$ cat src/rtl/pc_sequencer.sv
// Fetch-stage program counter: prioritised next-PC select with interrupt entry/RTI and epc.
// Define PC_RAS_EN to build the return-address stack; without it calls/returns use the ports only.
module pc_sequencer #(
  parameter int                ADDR_W    = 32,
  parameter logic [ADDR_W-1:0] RESET_VEC = ADDR_W'('h20),
  parameter logic [ADDR_W-1:0] INT_VEC   = ADDR_W'('h0),
  parameter logic [ADDR_W-1:0] INC       = ADDR_W'(1),
  parameter int                RAS_DEPTH = 4
) (
  input  logic              clk,
  input  logic              rst,
  input  logic              pc_en,
  input  logic              int_req,
  input  logic              branch_taken,
  input  logic [ADDR_W-1:0] branch_addr,
  input  logic              call,
  input  logic [ADDR_W-1:0] call_addr,
  input  logic              ret,
  input  logic [ADDR_W-1:0] ret_addr,
  output logic [ADDR_W-1:0] pc,
  output logic [ADDR_W-1:0] epc,
  output logic              in_isr,
  output logic              int_ack,
  output logic              ras_empty,
  output logic              ras_full,
  output logic              ras_ovf,
  output logic              ras_unf
);

  // state   | meaning
  // S_RUN   | normal execution, interrupts accepted
  // S_ISR   | inside handler, int_req ignored, ret means RTI
  typedef enum logic {S_RUN, S_ISR} state_t;

  state_t            state, state_nx;
  logic [ADDR_W-1:0] pc_nx, epc_nx, seq;
  logic              int_ack_nx;

  assign seq    = pc + INC;
  assign in_isr = (state == S_ISR);

`ifdef PC_RAS_EN
  localparam int PTR_W = $clog2(RAS_DEPTH);
  localparam int CNT_W = $clog2(RAS_DEPTH + 1);
  localparam logic [CNT_W-1:0] FULL_CNT = CNT_W'(RAS_DEPTH);

  logic [ADDR_W-1:0] ras_mem [RAS_DEPTH];
  logic [PTR_W-1:0]  ras_top;
  logic [CNT_W-1:0]  ras_cnt;
  logic              ras_push, ras_pop, ras_unf_nx;

  assign ras_empty = (ras_cnt == '0);
  assign ras_full  = (ras_cnt == FULL_CNT);
`endif

  always_comb begin
    state_nx   = state;
    pc_nx      = pc;
    epc_nx     = epc;
    int_ack_nx = 1'b0;
`ifdef PC_RAS_EN
    ras_push   = 1'b0;
    ras_pop    = 1'b0;
    ras_unf_nx = 1'b0;
`endif
    if (pc_en) begin
      if (int_req && state == S_RUN) begin
        pc_nx      = INT_VEC;
        epc_nx     = seq;
        state_nx   = S_ISR;
        int_ack_nx = 1'b1;
      end else if (branch_taken) begin
        pc_nx = branch_addr;
      end else if (call) begin
        pc_nx = call_addr;
`ifdef PC_RAS_EN
        ras_push = 1'b1;
`endif
      end else if (ret && state == S_ISR) begin
        pc_nx    = epc;
        state_nx = S_RUN;
      end else if (ret) begin
`ifdef PC_RAS_EN
        ras_pop = 1'b1;
        if (!ras_empty) begin
          pc_nx = ras_mem[ras_top];
        end else begin
          pc_nx      = ret_addr;
          ras_unf_nx = 1'b1;
        end
`else
        pc_nx = ret_addr;
`endif
      end else begin
        pc_nx = seq;
      end
    end
  end

  always_ff @(posedge clk or posedge rst) begin
    if (rst) begin
      state   <= S_RUN;
      pc      <= RESET_VEC;
      epc     <= '0;
      int_ack <= 1'b0;
    end else begin
      state   <= state_nx;
      pc      <= pc_nx;
      epc     <= epc_nx;
      int_ack <= int_ack_nx;
    end
  end

`ifdef PC_RAS_EN
  // Circular stack: a push onto a full stack lands on the oldest slot.
  always_ff @(posedge clk or posedge rst) begin
    if (rst) begin
      ras_top <= '0;
      ras_cnt <= '0;
      ras_ovf <= 1'b0;
      ras_unf <= 1'b0;
    end else begin
      ras_ovf <= ras_push && ras_full;
      ras_unf <= ras_unf_nx;
      if (ras_push) begin
        ras_top <= ras_top + 1'b1;
        if (!ras_full) ras_cnt <= ras_cnt + 1'b1;
      end else if (ras_pop && !ras_empty) begin
        ras_top <= ras_top - 1'b1;
        ras_cnt <= ras_cnt - 1'b1;
      end
    end
  end

  always_ff @(posedge clk) begin
    if (ras_push) ras_mem[ras_top + 1'b1] <= seq;
  end
`else
  assign ras_empty = 1'b1;
  assign ras_full  = 1'b0;
  assign ras_ovf   = 1'b0;
  assign ras_unf   = 1'b0;
`endif

endmodule

$ cat config.mk
export PLATFORM = ihp-sg13g2
export DESIGN_NAME = pc_sequencer
export DESIGN_NICKNAME = d
export VERILOG_FILES = /design/src/rtl/pc_sequencer.sv
export SDC_FILE = /design/constraint.sdc
export NUM_CORES = 1
export LEC_CHECK = 0
export BUFFER_PORTS_ARGS = -buffer_cell sg13g2_buf_2
export CAP_MARGIN = 10
export CORE_UTILIZATION = 58
export DETAILED_ROUTE_END_ITERATION = 10
export GPL_TIMING_DRIVEN = 0
export PLACE_DENSITY = 0.91
export RECOVER_POWER = 50
export SLEW_MARGIN = 10
export SYNTH_ARGS = -nofsm -noshare
export SYNTH_HDL_FRONTEND = slang
export SYNTH_SLANG_ARGS = --single-unit
$ cat constraint.sdc
create_clock -name clk -period 3.8 [get_ports clk]
set_input_delay 0 -clock clk [delete_from_list [all_inputs] [get_ports clk]]
set_output_delay 0 -clock clk [all_outputs]
set_load 0.01 [all_outputs]
== Word-level counts from Yosys, hierarchy flattened ==
Cells that the tools add are included.
Word-level totals
  register bits after elaboration: 66
  bits in latches: 0
  RAM bits: 0
  bits in read-only memories: 0
  input port bits: 103
  output and inout port bits: 70
  logic and storage cells: 24
  memories: 0
Operators by class
  add/sub/neg operators: 1
  $mul: 0
  div/mod/pow operators: 0
  $lt $le $gt $ge: 0
  equal/unequal tests: 2
  shift operators: 0
  multiplexer cells: 11
  bitwise operators: 1
  reduce and logical (&&, ||, !) cells: 5
Operators with widths (number)
  32-bit 2-to-1 mux: 5
  32-bit by 1-bit adder with 32-bit output, second input constant: 1
  1-bit 2-to-1 mux: 6
  2-bit by 1-bit inequality test with 1-bit output, second input constant: 2
  4-bit AND reduction: 1
  1-bit logical AND: 2
  2-bit AND reduction: 1
  2-bit nonzero test: 1
  1-bit NOT: 1

== Logic depth before layout (Yosys ltp) ==
Gate-level depths: netlist (run 1).
  depth in word-level cells: 6
  mapped depth: 8

== Least setup slack after synthesis (run 1) ==
No wires, ideal clock.
  path type: reg2reg
  start point: register pc[1]
  end point: register epc[15]
  arrival: 1.229 ns
  data required time: 3.672 ns
  setup slack: 2.443 ns
  cell stages (with the launch flop): 9
  buffers on the path: 3
  period minus slack after synthesis: 1.357 ns
  path through: dfrbpq_1 > buf_8 > nand4_1 > buf_4 > nor4_2 > buf_8 > nand4_1 > xnor2_1 > o21ai_1
On the way
  cells in the longest elaborated chain, start to end: 1
Ends and longest elaborated chain
  start, declared: line 20  | output logic [ADDR_W-1:0] pc,
  start signal, assigned: line 108  | pc <= pc_nx;
  32-bit by 1-bit adder with 32-bit output: line 39  | assign seq = pc + INC;
  end signal, assigned: line 109  | epc <= epc_nx;
  end, declared: line 21  | output logic [ADDR_W-1:0] epc,
Every way passes these cells.
A chain may end at the register's enable or synchronous reset.

== Worst setup path after layout (run 1) ==
  start point: register pc[1]
  end point: register pc[17]
On the way
  cells in the longest elaborated chain, start to end: 6
Ends and longest elaborated chain
  32-bit by 1-bit adder with 32-bit output: line 39
  32-bit 2-to-1 mux: line 82  | end else if (ret) begin
  32-bit 2-to-1 mux: line 79  | end else if (ret && state == S_ISR) begin
  32-bit 2-to-1 mux: line 74  | end else if (call) begin
  32-bit 2-to-1 mux: line 72  | end else if (branch_taken) begin
  32-bit 2-to-1 mux: line 67  | if (int_req && state == S_RUN) begin
Every way passes these cells.

==> results.ini, run 1 <==
[clocking]
clock-root-buffer=buf_4
clockBufferDepth=2
clkSlewWorstSetupHoldPaths_ps=40
cts_setup_buffers=0
cts.repair.resized=0
cts.sink_count=66
numCtsBuffers=17
htree_levels=4
holdBufCountCts=36
cts_tree=done
clk_latency_ps=340

[global_routing]
grt_pass1_wl_um=46600
grt_max_degree=17
grt_use_total=0.165
grt_pass1_vias=6152
antenna_found_initial=0
gr-total-overflow=0

[synth]
avgSynthCellArea_sq_um=13.9
syn_inst=637
synth_seq_area_share=0.366
yosys_warnings=1
synth_area_sq_mm=0.00884
yosysUniqueCellTypes=33
ys_ff_latch=66

[placed_design]
portBuffers=164
placedCellCount=852
place_area_sq_mm=0.0107
post-dp-hpwl_um=23800
gp_congestion=0.588

[worst_setup_path]
crit_chain=buf_8 > nand4_1 > buf_4 > buf_1 > nor4_2 > buf_8 > buf_1 > nand3_1 > nand4_1 > nand3_1 > dlygate4sd3_1
slowest_stage=dlygate4sd3_1
crit_fanout=8
crit_path_start_kind=register
cp_top_family=buffers and inverters
cp-end-kind=register
slowest_delay_ps=380
cp.required_ps=4020
path_class=register to register
cp.buffers_inverters=6
crit_arrival_ps=2640

[job]
max-cap-violations=0

[routing]
drc=0
wl_per_cell_um=34.2
vias_per_cell=7.17
ant_nets=0
drt_iter0_markers=820
drt-pass1-iter-count=5
vias=6591
routed_wirelength_um=31500

[cells_and_area]
final_nets=1010
n_antenna_cell=0
areaGrowthSynthToFinish_pct=32.0
drive_gt1_frac=0.166
design_area_sq_mm=0.0117
final_cells=919
final_common_cell=buf_1
final_cell_mix=buf_1 (143), buf_2 (124), o21ai_1 (79)

[timing]
finClkSkew_ps=5.31
period_needed_ps=2420
rsz0062_at_grt=no
drv_fanout=1
setup_viol=0
fin_tns_setup_ps=0
hold_violations=0
maxSlewViolCount=0
tightest_slew_ps=470
fin_crit_sh=0.636
max_freq_mhz=414
slew_headroom=0.812

[floorplan]
die_area_sq_mm=0.0251
rows=32
fp.dieW_um=158
core_sq_mm=0.0149
pin_count=173
nWellTaps=0
die_h_um=158
start_util=0.595

[min_path]
min_path_type=input pin to register

[run_status]
outcome=finished with violations
violations=fanout limit

[pwr]
p_leak_nw=290
irDropWorstVdd_mv=4.46
powerDensity_mw_per_mm2=249

==> power breakdown <==
group / total, W / internal, W / switching [W]
Combinational: 0.000957 / 0.000418 / 0.000538
Clock: 0.000552 / 0.000328 / 0.000223
Sequential: 0.00140 / 0.00126 / 0.000143
Total: 0.00291 / 0.00200 / 0.000905
==> synthesized netlist by cell type (all sizes together) <==
| cell type | count | area share |
|---|---|---|
| inv | 33 | 0.020 |
| xnor2 | 24 | 0.039 |
| xor2 | 5 | 0.0082 |
| a21o | 15 | 0.022 |
| a22oi | 12 | 0.015 |
| or4 | 7 | 0.011 |
| nor4 | 17 | 0.026 |
| nand4 | 38 | 0.047 |
| and2 | 4 | 0.0041 |
| and3 | 4 | 0.0057 |
| buf | 61 | 0.061 |
| nor2 | 43 | 0.035 |
| and4 | 7 | 0.011 |
| dfrbpq | 66 | 0.37 |
| nand3 | 19 | 0.020 |
| or3 | 2 | 0.0029 |
| mux2 | 22 | 0.045 |
| a21oi | 28 | 0.029 |
| nand2 | 60 | 0.049 |
| nor3 | 21 | 0.022 |
| a221oi | 7 | 0.011 |
| o21ai | 79 | 0.081 |
| tiehi | 1 | 0.00082 |
| nor2b | 6 | 0.0062 |
| tielo | 1 | 0.00082 |
| or2 | 3 | 0.0031 |
| nand3b | 9 | 0.013 |
| nand2b | 43 | 0.044 |
==> per-layer routing <==
metal | GRT usage | wire length, um | share of wire
Metal5 | 0 | 349 | 0.011
Metal4 | 0.0281 | 4420 | 0.14
Metal3 | 0.258 | 13800 | 0.44
Metal2 | 0.394 | 13000 | 0.41
==> per-stage QoR <==
stage,hold WS [ps],worst slack (ps),utilization,total power (W)
floorplan,152,2440,-,0.00188
global placement,224,1890,0.696,0.00224
detailed placement,233,1770,0.720,0.00232
CTS,1.32,1440,0.791,0.00291
global route,2.15,1250,0.785,0.00303
finish,15.4,1380,0.785,0.00291
==> kinds of logic (layout without fill, tap and decap cells) <==
| kind of cell | count (synthesis) | after routing | share of synthesized area |
|---|---|---|---|
| DFF | 66 | 66 | 0.366 |
| other | 2 | 4 | 0.00164 |
| muxes | 22 | 22 | 0.0452 |
| and+or+nand+nor | 283 | 283 | 0.301 |
| xor gates and xnor gates | 29 | 29 | 0.0476 |
| buffers and inverters | 94 | 374 | 0.0811 |
| AOI/OAI and AO/OA | 141 | 141 | 0.158 |
==> final cells by class <==
type                    count  area [sq um]
multi-input cells         475          4880
flip-flops and latches     66          3230
fillers                   618          3200
repair buffers            249          2340
plain buffers              61           537
clock buffers              17           392
inverters                  33           180
clock inverters            14          76.2
tie cells                   4          29.0
==> path summary, 6_finish.rpt <==
check                      slack [ps]  depth (start not counted)                 end               start
min in group asynchronous         100                          3  pc[12]$_DFFE_PP0P_                 rst
setup reg to reg                 1380                         11  pc[17]$_DFFE_PP0P_   pc[1]$_DFFE_PP0P_
max in group asynchronous        3010                          5  pc[17]$_DFFE_PP0P_                 rst
setup / recovery                 1380                         11  pc[17]$_DFFE_PP0P_   pc[1]$_DFFE_PP0P_
hold / removal                     20                          5  pc[28]$_DFFE_PP0P_     branch_addr[28]
hold reg to reg                   290                          2  epc[1]$_DFFE_PP0P_  epc[1]$_DFFE_PP0P_
==> worst min-delay path: cells and delay by family <==
| family | cells | cell delay, ps |
|---|---|---|
| AND/OR/NAND/NOR | 2 | 160 |
| buffers and inverters | 1 | 60 |
| AO/OA/AOI/OAI | 2 | 110 |
==> flip-flops by register name, indices dropped and copies added (netlist names) <==
register and flops:
epc 32, in_isr 1, int_ack 1, pc 32
No activity file was read; power rests on OpenSTA's default activity.
==> run 2, diff against run 1 <==
--- a/config.mk
+++ b/config.mk
@@ -7,10 +7,10 @@
 export LEC_CHECK = 0
 export BUFFER_PORTS_ARGS = -buffer_cell sg13g2_buf_2
 export CAP_MARGIN = 10
-export CORE_UTILIZATION = 58
+export CORE_UTILIZATION = 54
 export DETAILED_ROUTE_END_ITERATION = 10
 export GPL_TIMING_DRIVEN = 0
-export PLACE_DENSITY = 0.91
+export PLACE_DENSITY = 0.85
 export RECOVER_POWER = 50
 export SLEW_MARGIN = 10
 export SYNTH_ARGS = -nofsm -noshare
==> constraint.sdc (replaced) <==
create_clock -name clk -period 2.47 [get_ports clk]
set_input_delay 0 -clock clk [delete_from_list [all_inputs] [get_ports clk]]
set_output_delay 0 -clock clk [all_outputs]
set_load 0.01 [all_outputs]
==> results.ini, run 2 (synthesized netlist as in run 1, its figures left out) <==
[run_status]
outcome=finished with violations  ; unchanged
violations=fanout limit  ; unchanged

[job]
max-cap-violations=0  ; unchanged

[global_routing]
grt_pass1_vias=6020  ; was 6152
grt_pass1_wl_um=45500  ; was 46600 um
grt_use_total=0.156  ; was 0.165
gr-total-overflow=0  ; unchanged
antenna_found_initial=0  ; unchanged
grt_max_degree=17  ; unchanged

[pwr]
p_leak_nw=355  ; was 290 nW
irDropWorstVdd_mv=7.65  ; was 4.46 mV
powerDensity_mw_per_mm2=384  ; was 249 mW/mm^2

[timing]
drv_fanout=1  ; unchanged
rsz0062_at_grt=no  ; unchanged
fin_crit_sh=0.964
tightest_slew_ps=526  ; was 470 ps
hold_violations=0  ; unchanged
fin_tns_setup_ps=0  ; unchanged
slew_headroom=0.790  ; was 0.812
max_freq_mhz=420
finClkSkew_ps=4.81  ; was 5.31 ps
maxSlewViolCount=0  ; unchanged
setup_ws_ps=89.0  ; was 1380 ps
setup_viol=0  ; unchanged
period_needed_ps=2380

[routing]
ant_nets=0  ; unchanged
drc=0  ; unchanged
metal4_length_um=3690  ; was 4420 um
vias=6404  ; was 6591
drt-pass1-iter-count=4  ; was 5
routed_wirelength_um=30900  ; was 31500 um
vias_per_cell=7.01  ; was 7.17
wl_per_cell_um=33.8  ; was 34.2 um
drt_iter0_markers=781  ; was 820
metal2_length_um=13900  ; was 13000 um
wl_metal3_um=13100  ; was 13800 um

[worst_setup_path]
cp.buffers_inverters=9  ; was 6
cp.required_ps=2690  ; was 4020 ps
timing.rr.end=pc[4]$_DFFE_PP0P_  ; was pc[17]$_DFFE_PP0P_
path_class=input pin to register  ; was register to register
cp-end-kind=register  ; unchanged
reg2reg_depth=10  ; was 11
timing.rr.start=in_isr$_DFFE_PP0P_  ; was pc[1]$_DFFE_PP0P_
crit_path_start_kind=input pin  ; was register
crit_arrival_ps=2600  ; was 2640 ps
reg2reg_slack_ps=260  ; was 1380 ps
slowest_delay_ps=380  ; about the same
crit_fanout=8  ; unchanged
crit_chain=dlygate4sd3_1 > buf_2 > buf_1 > inv_1 > nor2_1 > buf_2 > buf_1 > buf_2 > buf_1 > o21ai_1 > a22oi_1 > dlygate4sd3_1  ; was buf_8 > nand4_1 > buf_4 > buf_1 > nor4_2 > buf_8 > buf_1 > nand3_1 > nand4_1 > nand3_1 > dlygate4sd3_1
slowest_stage=nor2_1  ; was dlygate4sd3_1
cp_top_family=buffers and inverters  ; unchanged

[cells_and_area]
final_nets=1004  ; was 1010
final_cells=913  ; was 919
drive_gt1_frac=0.173  ; was 0.166
final_util=0.726  ; was 0.785
multi_input_area_sq_mm=0.00488  ; unchanged
fillers=750  ; was 618
design_area_sq_mm=0.0116  ; was 0.0117 sq mm
areaGrowthSynthToFinish_pct=30.8  ; was 32.0%
reg_top3=epc x32, pc x32  ; unchanged
final_common_cell=buf_1  ; unchanged
final_cell_mix=buf_1 (139), buf_2 (129), o21ai_1 (79)  ; was buf_1 (143), buf_2 (124), o21ai_1 (79)
regArea_sq_mm=0.00323  ; unchanged
n_antenna_cell=0  ; unchanged

[clocking]
cts_tree=done  ; unchanged
cts.sink_count=66  ; unchanged
clkSlewWorstSetupHoldPaths_ps=30  ; was 40 ps
cts_setup_buffers=0  ; unchanged
clock-root-buffer=buf_4  ; unchanged
htree_levels=4  ; unchanged
clockBufferDepth=2  ; unchanged
numCtsBuffers=17  ; unchanged
clk_latency_ps=340  ; about the same

[placed_design]
gp_congestion=0.567  ; was 0.588
placedCellCount=853  ; was 852
portBuffers=164  ; unchanged
place_area_sq_mm=0.0107  ; about the same
post-dp-hpwl_um=23900  ; was 23800 um
post-place-ws_ps=490  ; was 1770 ps

[floorplan]
fp.dieW_um=163  ; was 158 um
die_area_sq_mm=0.0266  ; was 0.0251 sq mm
pin_count=173  ; unchanged
rows=33  ; was 32
start_util=0.555  ; was 0.595
die_h_um=163  ; was 158 um
nWellTaps=0  ; unchanged
core_sq_mm=0.0159  ; was 0.0149 sq mm

[min_path]
hold_depth=5  ; unchanged
hold_start=branch_addr[6]  ; was branch_addr[28]
min_path_type=input pin to register  ; unchanged
holdPathEnd=pc[6]$_DFFE_PP0P_  ; was pc[28]$_DFFE_PP0P_

run 2: cell types whose count changed in the layout (fill, tap and decap cells not counted), sizes merged:
| cell | previous run | this run |
|---|---|---|
| buf | 291 | 292 |
| dlygate4sd3 | 36 | 29 |
run 2: worst max-delay path by stage:
stage | startpoint | end | cells past startpoint
finish | pc_en | pc[4]$_DFFE_PP0P_ | 12
global route | pc_en | pc[4]$_DFFE_PP0P_ | 12
CTS | pc_en | pc[2]$_DFFE_PP0P_ | 12
detailed placement | pc[1]$_DFFE_PP0P_ | epc[17]$_DFFE_PP0P_ | 10
global placement | rst | epc[1]$_DFFE_PP0P_ | 2
floorplan | rst | epc[0]$_DFFE_PP0P_ | 1
run 2: worst reg2reg max path: stages, from the launching register on:
cell and delay [ps]:
dfrbpq_1 180, buf_1 120, nor2b_1 60, nor2_1 340, buf_2 200, buf_1 230, buf_2 170, buf_1 190
o21ai_1 120, a22oi_1 100, dlygate4sd3_1 380
run 2: cell type report:
class                           instances  share of cell area
Inverter                               33              0.0155
Sequential cell                        66               0.280
Clock inverter                         14             0.00659
Buffer                                 61              0.0464
Clock buffer                           17              0.0339
Timing Repair Buffer                  243               0.194
Multi-Input combinational cell        475               0.421
Tie cell                                4             0.00251
run 2: metal layers:
layer,track usage,share of wire
Metal4,0.0228,0.12
Metal2,0.386,0.45
Metal5,0,0.0063
Metal3,0.234,0.42
run 2: metrics by stage:
stage | total power (W) | hold WS, ps
6_report | 0.00444 | 11.8
5_1_grt | 0.00462 | 15.3
4_1_cts | 0.00445 | 0.0733
3_5_place_dp | 0.00356 | 233
3_3_place_gp | 0.00346 | 226
2_1_floorplan | 0.00290 | 152
run 2: where the power goes:
| group | total [W] | switching (W) | internal, W |
|---|---|---|---|
| registers | 0.00214 | 0.000209 | 0.00193 |
| logic | 0.00144 | 0.000811 | 0.000633 |
| clock network | 0.000851 | 0.000346 | 0.000505 |
| total | 0.00444 | 0.00137 | 0.00307 |
run 2: what timing repair did:
item | CTS | global route
endpoints found under the hold margin | 19 | 0
hold buffers | 29 | 0
resized for setup | 0 | 0
==> run 3, diff against run 2 <==
--- a/config.mk
+++ b/config.mk
@@ -5,12 +5,13 @@
 export SDC_FILE = /design/constraint.sdc
 export NUM_CORES = 1
 export LEC_CHECK = 0
+export ABC_AREA = 1
 export BUFFER_PORTS_ARGS = -buffer_cell sg13g2_buf_2
 export CAP_MARGIN = 10
-export CORE_UTILIZATION = 54
+export CORE_UTILIZATION = 51
 export DETAILED_ROUTE_END_ITERATION = 10
 export GPL_TIMING_DRIVEN = 0
-export PLACE_DENSITY = 0.85
+export PLACE_DENSITY = 0.84
 export RECOVER_POWER = 50
 export SLEW_MARGIN = 10
 export SYNTH_ARGS = -nofsm -noshare
==> results.ini, run 3 <==
[cells_and_area]
final_cell_mix=buf_2 (130), buf_1 (115), dlygate4sd3_1 (72)  ; was buf_1 (139), buf_2 (129), o21ai_1 (79)
reg_top3=epc x32, pc x32  ; unchanged
final_common_cell=buf_2  ; was buf_1
areaGrowthSynthToFinish_pct=47.2  ; was 30.8%
n_antenna_cell=0  ; unchanged
design_area_sq_mm=0.0109  ; was 0.0116 sq mm
final_cells=835  ; was 913
final_nets=926  ; was 1004
fillers=591  ; was 750
regArea_sq_mm=0.00324  ; was 0.00323 sq mm
drive_gt1_frac=0.206  ; was 0.173
multi_input_area_sq_mm=0.00357  ; was 0.00488 sq mm

[pwr]
p_seq_frac=0.515  ; was 0.483
power.internal_w=0.00297  ; was 0.00307 W
power_switching_w=0.00116  ; was 0.00137 W
pwr-share-clk=0.202  ; was 0.192
p_leak_nw=288  ; was 355 nW
powerDensity_mw_per_mm2=379  ; was 384 mW/mm^2
irDropWorstVdd_mv=10.2  ; was 7.65 mV
p_sw_frac=0.281  ; was 0.308
power_frac_comb=0.282  ; was 0.325

[clocking]
cts.sink_count=66  ; unchanged
clockBufferDepth=2  ; unchanged
clk_latency_ps=340  ; about the same
clock-root-buffer=buf_4  ; unchanged
numCtsBuffers=17  ; unchanged
htree_levels=4  ; unchanged
cts_tree=done  ; unchanged
clkSlewWorstSetupHoldPaths_ps=30  ; about the same

[routing]
routed_wirelength_um=26300  ; was 30900 um
vias_per_cell=6.30  ; was 7.01
metal4_length_um=2570  ; was 3690 um
wl_per_cell_um=31.5  ; was 33.8 um
metal2_length_um=12800  ; was 13900 um
vias=5259  ; was 6404
drt_iter0_markers=519  ; was 781
wl_metal3_um=10900  ; was 13100 um
ant_nets=0  ; unchanged
drt-pass1-iter-count=5  ; was 4
drc=0  ; unchanged

[timing]
maxSlewViolCount=0  ; unchanged
finClkSkew_ps=4.72  ; was 4.81 ps
max_freq_mhz=407  ; was 420 MHz
fin_crit_sh=0.994  ; was 0.964
period_needed_ps=2450  ; was 2380 ps
slew_headroom=0.841  ; was 0.790
drv_fanout=1  ; unchanged
tightest_slew_ps=398  ; was 526 ps
setup_viol=0  ; unchanged
hold_violations=0  ; unchanged

[worst_setup_path]
crit_path_start_kind=register  ; was input pin
slowest_delay_ps=420  ; was 380 ps
crit_fanout=6  ; was 8
crit_chain=nand3_1 > nor3_2 > nand4_1 > nor3_2 > nand4_1 > nor3_2 > and2_1 > xnor2_1 > nand2_1 > nand3_1 > nand4_1 > dlygate4sd3_1 > o21ai_1  ; was dlygate4sd3_1 > buf_2 > buf_1 > inv_1 > nor2_1 > buf_2 > buf_1 > buf_2 > buf_1 > o21ai_1 > a22oi_1 > dlygate4sd3_1
cp.required_ps=2680  ; was 2690 ps
slowest_stage=dlygate4sd3_1  ; was nor2_1
cp_top_family=simple AND/OR/NAND/NOR gates  ; was buffers and inverters
crit_arrival_ps=2660  ; was 2600 ps
cp-end-kind=register  ; unchanged
path_class=register to register  ; was input pin to register
cp.buffers_inverters=1  ; was 9

[placed_design]
place_area_sq_mm=0.00921  ; was 0.0107 sq mm
portBuffers=165  ; was 164
gp_congestion=0.583  ; was 0.567
post-dp-hpwl_um=19100  ; was 23900 um
placedCellCount=717  ; was 853

[synth]
synth_seq_area_share=0.436  ; was 0.366
yosys.area.top_type_share=0.436  ; was 0.366
synth_ff_type=dfrbpq_1  ; unchanged
synth.most_common_cell=dfrbpq_1  ; was o21ai_1
syn_inst=511  ; was 637
yosys-top-cells-area=dfrbpq_1 (44%), nand2_1 (6.1%), o21ai_1 (6.0%), mux2_1 (5.9%), nand2b_1 (4.7%)  ; was dfrbpq_1 (37%), o21ai_1 (8.1%), nand2_1 (4.9%), nand4_1 (4.7%), mux2_1 (4.5%)
yosysUniqueCellTypes=28  ; was 33
ys_ff_latch=66  ; unchanged
yosys_warnings=1  ; unchanged
synth_top_cells_by_count=dfrbpq_1 (66), nand2_1 (62), inv_1 (55), o21ai_1 (49), nand2b_1 (38)  ; was o21ai_1 (79), dfrbpq_1 (66), nand2_1 (60), buf_1 (45)
avgSynthCellArea_sq_um=14.5  ; was 13.9 sq um
synth_top_area_cell=dfrbpq_1  ; unchanged
synth_area_sq_mm=0.00741  ; was 0.00884 sq mm

[floorplan]
fp.dieW_um=156  ; was 163 um
die_h_um=156  ; was 163 um
die_area_sq_mm=0.0242  ; was 0.0266 sq mm
nWellTaps=0  ; unchanged
rows=31  ; was 33
start_util=0.527  ; was 0.555
pin_count=173  ; unchanged
core_sq_mm=0.0141  ; was 0.0159 sq mm

[run_status]
violations=fanout limit  ; unchanged
outcome=finished with violations  ; unchanged

[global_routing]
antenna_found_initial=0  ; unchanged
grt_pass1_wl_um=38400  ; was 45500 um
grt_pass1_vias=5089  ; was 6020
grt_max_degree=17  ; unchanged
grt_use_total=0.144  ; was 0.156
gr-total-overflow=0  ; unchanged

[min_path]
min_path_type=input pin to register  ; unchanged

[job]
max-cap-violations=0  ; unchanged

## run 3: per-stage QoR
step	hold slack (ps)	util	power [W]	TNS (ps)	setup WS, ps
after floorplan	141	-	0.00263	0	483
after global placement	214	0.635	0.00312	0	40.9
after detailed placement	199	0.655	0.00319	0	2.59
after CTS	2.55	0.774	0.00413	0	40.4
after global routing	13.6	0.776	0.00431	-282	-72.2
final	22.0	0.776	0.00413	0	15.3
## run 3: area by class of cell
| type | count | share of cell area |
|---|---|---|
| inverter | 57 | 0.0288 |
| buffer | 33 | 0.0258 |
| tie | 4 | 0.00266 |
| clock buffer | 17 | 0.0359 |
| clock inverter | 14 | 0.00698 |
| timing repair buffer | 291 | 0.276 |
| sequential | 66 | 0.297 |
| multi-input combinational | 353 | 0.327 |
## run 3: path summary, 6_finish.rpt
| check | from | depth (start not counted) | to | slack (ps) |
|---|---|---|---|---|
| worst max-delay path | pc[0]$_DFFE_PP0P_ | 13 | pc[18]$_DFFE_PP0P_ | 20 |
| worst min-delay path | ret_addr[27] | 5 | pc[27]$_DFFE_PP0P_ | 20 |
| worst max register to register | pc[0]$_DFFE_PP0P_ | 13 | pc[18]$_DFFE_PP0P_ | 20 |
| worst min register to register | epc[4]$_DFFE_PP0P_ | 2 | epc[4]$_DFFE_PP0P_ | 320 |
| max in group asynchronous | rst | 5 | pc[24]$_DFFE_PP0P_ | 1770 |
| min in group asynchronous | rst | 3 | pc[22]$_DFFE_PP0P_ | 70 |
## run 3: kinds of logic (layout without fill, tap and decap cells)
logic type             after synthesis  count (layout)  synth area share
multiplexers                        24              24            0.0588
other                                2               4           0.00196
buffers and inverters               90             412            0.0803
AO/OA/AOI/OAI                      111             111             0.148
AND/OR/NAND/NOR                    199             199             0.237
flip-flops                          66              66             0.436
XOR/XNOR                            19              19            0.0372
## run 3: power groups by stage
stage	clock network [W]	logic, W	registers (W)
6_report	0.000836	0.00117	0.00213
5_1_grt	0.000888	0.00126	0.00216
4_1_cts	0.000832	0.00118	0.00211
3_5_place_dp	0	0.00107	0.00212
3_3_place_gp	0	0.00100	0.00212
2_1_floorplan	0	0.000478	0.00215
## run 3: routing by layer
metal   share of wire  track usage
Metal5         0.0032      0.00103
Metal4          0.098       0.0153
Metal3           0.41        0.215
Metal2           0.49        0.366
## run 3: timing repair
action                                  in CTS  in global routing
endpoints found under the setup margin       3                 17
endpoints found under the hold margin       33                  0
gates resized for setup                      0                  3
hold buffers                                72                  0
pin swaps                                    2                  9
gates cloned                                 0                  0
setup buffers                                3                 12
## run 3: worst register-to-register path, stage by stage, from the launching register on
cell and delay, ps:
dfrbpq_2 230, nand3_1 160, nor3_2 140, nand4_1 190
nor3_2 180, nand4_1 230, nor3_2 200, and2_1 150
xnor2_1 120, nand2_1 100, nand3_1 70, nand4_1 90
dlygate4sd3_1 420, o21ai_1 40
